### src/rtl/axis_video_meas.sv
// rtl/axis_video_meas.sv - passive AXI4-Stream video frame size/count/error tap
// Optional SOF-to-SOF period measurement enabled by defining VIDEO_MEAS_FPS_EN.
module axis_video_meas #(
    parameter int CNT_W = 12,
    parameter int FRM_W = 16
) (
    input  logic             ACLK,
    input  logic             ARESETn,
    input  logic             TVALID,
    input  logic             TREADY,
    input  logic             TUSER,
    input  logic             TLAST,
    input  logic             meas_en_i,
    input  logic             clr_err_i,
    output logic [CNT_W-1:0] width_o,
    output logic [CNT_W-1:0] height_o,
    output logic [FRM_W-1:0] frame_cnt_o,
    output logic             meas_valid_o,
    output logic             line_err_o,
    output logic             sof_err_o
`ifdef VIDEO_MEAS_FPS_EN
    ,
    output logic [31:0]      frame_period_o
`endif
);

    typedef enum logic [1:0] {
        ST_IDLE,
        ST_WAIT_SOF,
        ST_FRAME
    } state_t;

    localparam logic [CNT_W-1:0] CNT_MAX = '1;
    localparam logic [CNT_W-1:0] CNT_ONE = {{(CNT_W-1){1'b0}}, 1'b1};
    localparam logic [FRM_W-1:0] FRM_ONE = {{(FRM_W-1){1'b0}}, 1'b1};

    state_t state_q, state_d;

    logic [CNT_W-1:0] pix_cnt_q;
    logic [CNT_W-1:0] line_cnt_q;
    logic [CNT_W-1:0] cur_width_q;

    logic             beat;
    logic             active;
    logic             sof_beat;
    logic             close_frame;
    logic             frame_beat;
    logic             first_line;
    logic             line_mis;
    logic             sof_mis;
    logic [CNT_W-1:0] pix_base;
    logic [CNT_W-1:0] pix_inc;
    logic [CNT_W-1:0] line_base;
    logic [CNT_W-1:0] line_inc;
    logic [CNT_W-1:0] width_base;

    assign beat        = TVALID & TREADY;
    assign active      = meas_en_i & (state_q != ST_IDLE);
    assign sof_beat    = active & beat & TUSER;
    assign close_frame = sof_beat & (state_q == ST_FRAME);
    assign frame_beat  = active & beat & (TUSER | (state_q == ST_FRAME));

    // An SOF beat is pixel 0 of a fresh frame, so per-frame counters restart from zero on it.
    assign pix_base   = sof_beat ? '0 : pix_cnt_q;
    assign line_base  = sof_beat ? '0 : line_cnt_q;
    assign width_base = sof_beat ? '0 : cur_width_q;
    assign pix_inc    = (pix_base == CNT_MAX) ? CNT_MAX : pix_base + CNT_ONE;
    assign line_inc   = (line_base == CNT_MAX) ? CNT_MAX : line_base + CNT_ONE;
    assign first_line = (line_base == '0);

    assign line_mis = frame_beat & TLAST & ~first_line & (pix_inc != cur_width_q);
    assign sof_mis  = close_frame & (pix_cnt_q != '0);

    always_ff @(posedge ACLK or negedge ARESETn) begin
        if (!ARESETn) begin
            state_q <= ST_IDLE;
        end else begin
            state_q <= state_d;
        end
    end

    always_comb begin
        state_d = state_q;
        case (state_q)
            ST_IDLE:     state_d = ST_WAIT_SOF;
            ST_WAIT_SOF: if (sof_beat) state_d = ST_FRAME;
            default:     state_d = state_q;
        endcase
        if (!meas_en_i) begin
            state_d = ST_IDLE;
        end
    end

    always_ff @(posedge ACLK or negedge ARESETn) begin
        if (!ARESETn) begin
            pix_cnt_q    <= '0;
            line_cnt_q   <= '0;
            cur_width_q  <= '0;
            width_o      <= '0;
            height_o     <= '0;
            frame_cnt_o  <= '0;
            meas_valid_o <= 1'b0;
            line_err_o   <= 1'b0;
            sof_err_o    <= 1'b0;
        end else if (!meas_en_i) begin
            pix_cnt_q    <= '0;
            line_cnt_q   <= '0;
            cur_width_q  <= '0;
            width_o      <= '0;
            height_o     <= '0;
            frame_cnt_o  <= '0;
            meas_valid_o <= 1'b0;
            line_err_o   <= 1'b0;
            sof_err_o    <= 1'b0;
        end else begin
            if (frame_beat) begin
                if (TLAST) begin
                    pix_cnt_q  <= '0;
                    line_cnt_q <= line_inc;
                end else begin
                    pix_cnt_q  <= pix_inc;
                    line_cnt_q <= line_base;
                end
                cur_width_q <= (TLAST && first_line) ? pix_inc : width_base;
            end
            // Closing uses the pre-SOF registers, so the partial line is never counted.
            if (close_frame) begin
                width_o      <= cur_width_q;
                height_o     <= line_cnt_q;
                frame_cnt_o  <= frame_cnt_o + FRM_ONE;
                meas_valid_o <= 1'b1;
            end
            line_err_o <= line_mis | (line_err_o & ~clr_err_i);
            sof_err_o  <= sof_mis  | (sof_err_o  & ~clr_err_i);
        end
    end

`ifdef VIDEO_MEAS_FPS_EN
    logic [31:0] period_q;

    always_ff @(posedge ACLK or negedge ARESETn) begin
        if (!ARESETn) begin
            period_q       <= '0;
            frame_period_o <= '0;
        end else if (!meas_en_i) begin
            period_q       <= '0;
            frame_period_o <= '0;
        end else begin
            if (sof_beat) begin
                period_q <= 32'd1;
            end else if ((state_q == ST_FRAME) && (period_q != 32'hFFFF_FFFF)) begin
                period_q <= period_q + 32'd1;
            end
            if (close_frame) begin
                frame_period_o <= period_q;
            end
        end
    end
`endif

endmodule

### config.mk
export PLATFORM = ihp-sg13g2
export DESIGN_NAME = axis_video_meas
export DESIGN_NICKNAME = d
export VERILOG_FILES = /design/src/rtl/axis_video_meas.sv
export SDC_FILE = /design/constraint.sdc
export NUM_CORES = 1
export LEC_CHECK = 0
export BUFFER_PORTS_ARGS = -buffer_cell sg13g2_buf_4
export CORE_MARGIN = 22
export CORE_UTILIZATION = 64
export CTS_BUF_LIST = sg13g2_buf_8
export DETAILED_ROUTE_END_ITERATION = 12
export GPL_TIMING_DRIVEN = 0
export HOLD_SLACK_MARGIN = 0.08
export PLACE_DENSITY = 0.89
export SYNTH_ARGS = -nofsm -noshare
export SYNTH_HDL_FRONTEND = slang
export SYNTH_SLANG_ARGS = --single-unit
### constraint.sdc
create_clock -name ACLK -period 2.8 [get_ports ACLK]
set_input_delay 0.56 -clock ACLK [delete_from_list [all_inputs] [get_ports ACLK]]
set_output_delay 0.56 -clock ACLK [all_outputs]
set_load 0.02 [all_outputs]
# Yosys cells after proc, flatten, opt, wreduce, memory -nomap -nowiden
# Cells that the tools add are included.
# Widths: inputs -> output; s select.
[totals]
reg_bits = 81
inputBits = 8
out_inout_bits = 43
elab_cells = 74
[classes]
add_sub_neg = 3
eq_ne = 10
mux = 27
bitwise_logic = 17
n_reduce_logical = 7
[ops]
columns = ["op", "n"]
rows = [
  ["$mux 12", 18],
  ["$mux 16", 2],
  ["$add 12x1->12 const B", 2],
  ["$eq 12x12->1 const B", 2],
  ["$add 16x1->16 const B", 1],
  ["$and 1x1->1", 12],
  ["$logic_not 12->1", 1],
  ["$ne 12x12->1", 1],
  ["$reduce_bool 12->1", 1],
  ["$ne 3x1->1 const B", 2],
  ["$mux 1", 4],
  ["$mux 2", 2],
  ["$ne 2x1->1 const B", 2],
  ["$pmux 2 s2", 1],
  ["$reduce_and 2->1", 2],
  ["$ne 3x3->1 const B", 1],
  ["$or 1x1->1", 3],
  ["$eq 2x1->1 const B", 1],
  ["$eq 2x2->1 const B", 1],
  ["$logic_not 2->1", 1],
  ["$not 1->1", 2],
  ["$reduce_bool 2->1", 1],
  ["$logic_and 1x1->1", 1],
]

# Logic depth before layout (Yosys ltp)
# Gate-level depths: netlist (run 1).
[logic_depth]
ltp_word = 11
ltp_mapped = 10
depth_no_buf = 7

# Least setup slack after synthesis (run 1)
# Ideal clock, no wire load.
[synth_path]
path_type = "input -> register"
start = "in meas_en_i"
end = "reg line_err_o"
setup_time_ns = 0.129
arrival_time_ns = 1.508
required_time_ns = 2.671
path_slack_ns = 1.163
stages = 8
cell_sequence = "buf_2 -> o21ai_1 -> nor2_1 -> a221oi_1 -> xnor2_1 -> nand4_1 -> nor4_2 -> a22oi_1"
[synth_between]
elab_chain_cells = 10
[synth_lines]
columns = ["element", "line_no", "source"]
rows = [
  ["start, declared", "13", "input logic meas_en_i,"],
  ["$and 1x1->1", "58", "assign active = meas_en_i & (state_q != ST_IDLE);"],
  ["$and 1x1->1", "59, 61", ""],
  ["$and 1x1->1", "59", "assign sof_beat = active & beat & TUSER;"],
  ["$mux 12 (on tied branches)", "64, 65", ""],
  ["$add 12x1->12 (tied with other cells)", "67", "assign pix_inc = (pix_base == CNT_MAX) ? CNT_MAX : pix_base + CNT_ONE;"],
  ["$mux 12 / $not 1->1 (equally long branches)", "67, 71", ""],
  ["$ne 12x12->1 / $and 1x1->1 (equally long branches)", "71", "assign line_mis = frame_beat & TLAST & ~first_line & (pix_inc != cur_width_q);"],
  ["$and 1x1->1", "71", ""],
  ["$or 1x1->1", "133", "line_err_o <= line_mis | (line_err_o & ~clr_err_i);"],
  ["$mux 1 (*)", "105", "end else if (!meas_en_i) begin"],
  ["end signal, assigned", "133", ""],
  ["end, declared", "19", "output logic line_err_o,"],
]
# Every way passes the cells marked *; elsewhere a longest branch is shown, timed or not.
# A chain may end at the register's enable or synchronous reset.

# Worst setup path after layout (run 1)
[layout_path]
start = "in meas_en_i"
end = "reg pix_cnt_q[10]"
[layout_between]
elab_chain_cells = 9
[layout_lines]
columns = ["element", "line_no", "source"]
rows = [
  ["$and 1x1->1", "58", ""],
  ["$and 1x1->1", "59, 61", ""],
  ["$and 1x1->1", "59", ""],
  ["$mux 12", "64", "assign pix_base = sof_beat ? '0 : pix_cnt_q;"],
  ["$add 12x1->12 / $eq 12x12->1 (equally long branches)", "67", ""],
  ["$mux 12", "67", ""],
  ["$mux 12", "117", "if (TLAST) begin"],
  ["$mux 12", "116", "if (frame_beat) begin"],
  ["$mux 12", "105", ""],
  ["end signal, assigned", "121", "pix_cnt_q <= pix_inc;"],
  ["end, declared", "39", "logic [CNT_W-1:0] pix_cnt_q;"],
]
# Parallel ways exist; a longest one is shown, timed or not. The select of a mux whose other input is x is not followed.

==> results of run 1 <==
-- cell type report --
| type | instances | area, sq um |
|---|---|---|
| clock buffers | 17 | 401 |
| multi-input cells | 323 | 3140 |
| repair buffers | 85 | 973 |
| clock inverters | 15 | 81.6 |
| flip-flops and latches | 81 | 3970 |
| plain buffers | 38 | 401 |
| fillers | 414 | 2400 |
| inverters | 40 | 218 |
-- flip-flops by register name, indices dropped and copies added (netlist names), 2 cells and up --
name and count:
width_o 12, state_q 2, frame_cnt_o 16, height_o 12, line_cnt_q 12, cur_width_q 12
pix_cnt_q 12
-- where the power goes --
part / switching, W / internal [W]
clock: 0.000323 / 0.000458
sequential: 0.00000172 / 0.00157
combinational: 0.0000430 / 0.0000175
-- cells by family (layout without fill, tap and decap cells) --
family / count (synthesis) / in the layout / share of synthesized area
xor gates and xnor gates: 20 / 20 / 0.0376
buffers and inverters: 78 / 195 / 0.0800
and+or+nand+nor: 190 / 190 / 0.227
AOI/OAI and AO/OA: 111 / 111 / 0.137
DFF: 81 / 81 / 0.513
muxes: 2 / 2 / 0.00469
-- worst max-delay path by stage --
stage	start	end	slack (ps)
4_1_cts	meas_en_i	pix_cnt_q[10]	820
3_3_place_gp	TUSER	line_err_o	780
3_5_place_dp	meas_en_i	pix_cnt_q[10]	590
5_1_grt	meas_en_i	pix_cnt_q[10]	660
6_report	meas_en_i	pix_cnt_q[10]	780
2_1_floorplan	meas_en_i	line_err_o	1160
-- tightest hold or removal path: stages (launching register included) --
cell,delay [ps]
dfrbpq_1,180
nand2_1,40
o21ai_1,40
-- cell usage in the layout (no fill, tap or decap), drive strengths merged --
| master | netlist | layout |
|---|---|---|
| dfrbpq | 81 | 81 |
| a21oi | 18 | 18 |
| nor2 | 31 | 31 |
| o21ai | 78 | 78 |
| xor2 | 6 | 6 |
| a21o | 6 | 6 |
| nand3b | 2 | 2 |
| and3 | 6 | 6 |
| or4 | 1 | 1 |
| nor3 | 14 | 14 |
| inv | 40 | 55 |
| nand4 | 9 | 9 |
| nand2b | 3 | 3 |
| or2 | 4 | 4 |
| a221oi | 4 | 4 |
| nor4 | 11 | 11 |
| buf | 38 | 140 |
| nor2b | 3 | 3 |
| and2 | 12 | 12 |
| nand2 | 43 | 43 |
| mux2 | 2 | 2 |
| and4 | 7 | 7 |
| a22oi | 5 | 5 |
| nand3 | 44 | 44 |
| xnor2 | 14 | 14 |
-- routing by layer --
layer   part of all wire  GRT usage  vias up
Metal2              0.51      0.260     1879
Metal4             0.062    0.00194        0
Metal1                 -          -     1932
Metal5                 0          0        -
Metal3              0.43      0.140      193
-- through the flow --
stage	cell area, sq um	power [W]	hold WS (ps)	setup slack [ps]	std cells
after floorplan	7730	0.00161	263	1160	482
after global placement	8440	0.00163	271	784	531
after detailed placement	8700	0.00164	277	594	567
after CTS	9190	0.00241	286	820	599
after global routing	9190	0.00247	306	658	599
final	9190	0.00241	288	785	599
-- Yosys cell counts, types with 7 or more instances --
cell type and n:
o21ai_1 78, nor3_1 11, xnor2_1 14, nand4_1 9
buf_1 25, buf_8 7, nand3_1 44, a21oi_1 18
nand2_1 42, nor4_1 8, and2_1 12, inv_1 40
dfrbpq_1 81, nor2_1 31
==> results.yml, run 1 <==
sta:
  rsz0062_at_grt: "no"
  setup_tns_ps: 0
  slew_viol_final: 0
  worst_pin_slew_ps: 376
  setup_violations: 0
  final.period_utilization: 0.720
  fin_crit_ps: 2020
  relSlewSlack: 0.850
  max_freq_mhz: 496
  hold_viol: 0
  skew_ps: 5.45
  fanout_violations: 1
worst_setup_path:
  worstSetupPathType: "in -> reg"
  cp_slowest_cell: "nor2_1"
  r2r-end: "line_err_o"
  crit_fanout: 8
  crit_path_start_kind: "primary input"
  rrSetupSlack_ps: 880
  r2r_start: "pix_cnt_q[0]"
  critPathArrivalTime_ps: 2130
  critical_path.cell_chain: "buf_2, buf_1, o21ai_1, nor2_1, buf_2, buf_1, nor3_1, buf_2, buf_1, a22oi_1, inv_1"
  ff2ff_path_depth: 10
  critPathCaptureType: "register"
  max_stage_delay_ps: 330
  cp_num_cells: 11
  crit_family: "buffers and inverters"
  crit_buf_inv: 7
  required_ps: 2910
worst_hold_path:
  holdPathEnd: "cur_width_q[3]"
  min_path_type: "reg -> reg"
  min_from: "cur_width_q[3]"
  hold_depth: 2
clocking:
  clk_path_buf_depth: 2
  clock-sinks: 81
  cts-htree-levels: 4
  insertion_delay_ps: 230
  cts_tree: "done"
  clkTransAtPathRegs_ps: 30
  cts_hold_buf: 0
  cts-root-buf: "buf_8"
  postCtsSetupBuffers: 0
  cts_resized: 0
  numCtsBuffers: 17
global_routing:
  grt_pass1_vias: 3861
  antenna_found_initial: 0
  grt_max_degree: 17
  grt_usage: 0.0968
  grt_overflow: 0
  grt_first_pass_wirelength_um: 25900
drt:
  metal2_length_um: 8370
  wirelength_um: 16300
  wl_metal3_um: 6940
  drtAntennaViolNets: 0
  wl_per_cell_um: 27.3
  dr.pass1.iters: 4
  vias: 4004
  viasPerCell: 6.68
  drc: 0
  dr_wl_metal4_um: 1020
  drtIter0Drc: 381
layout:
  final_layout_size_suffix_gt1_frac: 0.147
  post-route-util: 0.793
  diodes: 0
  area_delta_synth_final_pct: 18.8
  final_nets: 594
yosys:
  synth_cells: 482
  yosys-top-cells-area: "dfrbpq_1 (51%), o21ai_1 (9.2%), nand3_1 (5.2%)"
  yosysTopAreaCell: "dfrbpq_1"
  synth_top_cell_area_share: 0.513
  yosysSeqAreaShare: 0.513
  ys_seq_elements: 81
  syn-cell-area_sq_um: 7730
  yosys_most_used_dff: "dfrbpq_1"
  yosysUniqueCellTypes: 32
  yosys_warnings: 1
  synth_area_per_cell_sq_um: 16.0
  synth_nets: 490
floorplan:
  die-area_sq_um: 23700
  die_h_um: 154
  start_util: 0.667
  chipWidth_um: 154
  io_pins: 51
  row_count: 28
  core_area_sq_um: 11600
  nWellTaps: 0
run_status:
  outcome: "complete, but fails checks"
  violations: "max-fanout violations"
placement:
  portBuffers: 49
  gp_congestion: 0.517
  place_hpwl_um: 12500
power:
  power_density_nw_per_um2: 262
  p_leak_nw: 225
  ir_drop_mv: 3.69
job:
  maxCapViolCount: 0
No activity file was read; power rests on OpenSTA's default activity.
==> run 2: changes to the inputs <==
- CORE_UTILIZATION: 64 -> 54
- PLACE_DENSITY: 0.89 -> 0.79
- clock period: 2.8 -> 1.7 ns (I/O delays scaled with it)
==> run 2 against run 1 <==
Against the previous run: the run still ends with max-fanout violations unresolved; clock skew increased by 0.50 ps; global-route usage shrank 1.4 points; clock power grew 64%; count of clock-buffer cells in the layout did not move; final cell count is 1.0% higher; combinational power is 67% higher; worst hold slack lost 2.8 ps; cell area is 0.79% higher; die area increased by 13%; worst setup slack worse by 780 ps; largest power group unchanged.
==> results.yml, run 2 (synthesis gave the netlist of run 1 again) <==
sta:
  fanout_violations: 1
  worst_pin_slew_ps: 322
  max_freq_mhz: 589
  setup_tns_ps: 0
  rsz0062_at_grt: "yes"
  slew_viol_final: 0
  fin_ws_ps: 1.66
  setup_violations: 0
  relSlewSlack: 0.871
  fin_crit_ps: 1700
  hold_viol: 0
  skew_ps: 5.95
  final.period_utilization: 0.999
  hold_slack_ps: 286
global_routing:
  grt_first_pass_wirelength_um: 25100
  grt_usage: 0.0829
  grt_max_degree: 17
  grt_overflow: 0
  antenna_found_initial: 0
  grt_pass1_vias: 3900
floorplan:
  core_area_sq_um: 14000
  die-area_sq_um: 26800
  io_pins: 51
  start_util: 0.552
  die_h_um: 164
  chipWidth_um: 164
  row_count: 31
  nWellTaps: 0
clocking:
  insertion_delay_ps: 230
  clock-sinks: 81
  cts_hold_buf: 0
  cts-root-buf: "buf_8"
  numCtsBuffers: 17
  clk_path_buf_depth: 2
  cts_tree: "done"
  clkTransAtPathRegs_ps: 30
  cts-htree-levels: 4
drt:
  metal2_length_um: 8220
  wl_per_cell_um: 26.3
  wirelength_um: 15900
  dr.pass1.iters: 4
  drtAntennaViolNets: 0
  dr_wl_metal4_um: 890
  viasPerCell: 6.45
  drc: 0
  vias: 3905
  wl_metal3_um: 6800
  drtIter0Drc: 267
layout:
  final_nets: 600
  final_layout_size_suffix_gt1_frac: 0.162
  area_delta_synth_final_pct: 19.8
  top_register: "frame_cnt_o"
  seqCellArea_sq_um: 3970
  diodes: 0
  num-fill-cells: 675
  multi_input_area_sq_um: 3160
  largest_reg_flops: 16
  postLayoutCellArea_sq_um: 9260
  final_cell_mix: "dfrbpq_1 (81), o21ai_1 (78), buf_1 (60)"
  post-route-util: 0.661
  final_common_cell: "dfrbpq_1"
power:
  power_density_nw_per_um2: 428
  p_leak_nw: 359
  ir_drop_mv: 8.12
placement:
  place_hpwl_um: 12200
  post_dp_cell_area_sq_um: 8700
  portBuffers: 49
  place_ws_ps: -280
  gp_congestion: 0.509
job:
  maxCapViolCount: 0
worst_setup_path:
  critPathArrivalTime_ps: 1790
  crit_fanout: 8
  required_ps: 1800
  critPathCaptureType: "register"
  crit_path_start_kind: "primary input"
  worstSetupPathType: "in -> reg"
run_status:
  outcome: "complete, but fails checks"
  violations: "max-fanout violations"
worst_hold_path:
  min_path_type: "reg -> reg"
## run 2: power by group
part	switching [W]	internal, W
logic	0.0000708	0.0000298
registers	0.00000271	0.00258
clock network	0.000525	0.000754
## run 2: what timing repair did
item | 4_1_cts | 5_1_grt
setup endpoints to repair | 13 | 41
pin swaps | 2 | 6
setup buffers | 3 | 4
gates resized for setup | 4 | 5
## run 2: worst paths after layout
| check | start | end | slack [ps] | cells after the start |
|---|---|---|---|---|
| worst max-delay path | meas_en_i | line_err_o | 2 | 11 |
| worst min-delay path | cur_width_q[3] | cur_width_q[3] | 290 | 2 |
| max in group asynchronous | ARESETn | line_cnt_q[10] | 790 | 4 |
| min in group asynchronous | ARESETn | sof_err_o | 490 | 2 |
| worst min register to register | cur_width_q[3] | cur_width_q[3] | 290 | 2 |
| worst max register to register | pix_cnt_q[0] | line_err_o | 30 | 11 |
## run 2: metrics by stage
step | power (W) | instances
floorplan | 0.00265 | 482
global placement | 0.00269 | 531
detailed placement | 0.00271 | 567
CTS | 0.00398 | 602
global route | 0.00407 | 605
finish | 0.00396 | 605
## run 2: worst max-delay path: stages
cell and delay (ps):
buf_2 60, buf_1 150, o21ai_1 130, or2_1 120
buf_2 80, buf_1 150, nand3_1 240, xnor2_1 160
a221oi_1 120, and4_1 180, a22oi_1 60
## run 2: routing by layer
metal	part of all wire	track usage	vias to the layer above
Metal5	0	0	-
Metal4	0.056	0.00829	0
Metal3	0.43	0.121	119
Metal2	0.52	0.215	1843
Metal1	-	-	1943
## run 2: area by class of cell
class                           instances  area share
Clock inverter                         15     0.00882
Multi-Input combinational cell        323       0.341
Buffer                                 37      0.0427
Sequential cell                        81       0.429
Clock buffer                           17      0.0433
Timing Repair Buffer                   92       0.112
Inverter                               40      0.0235
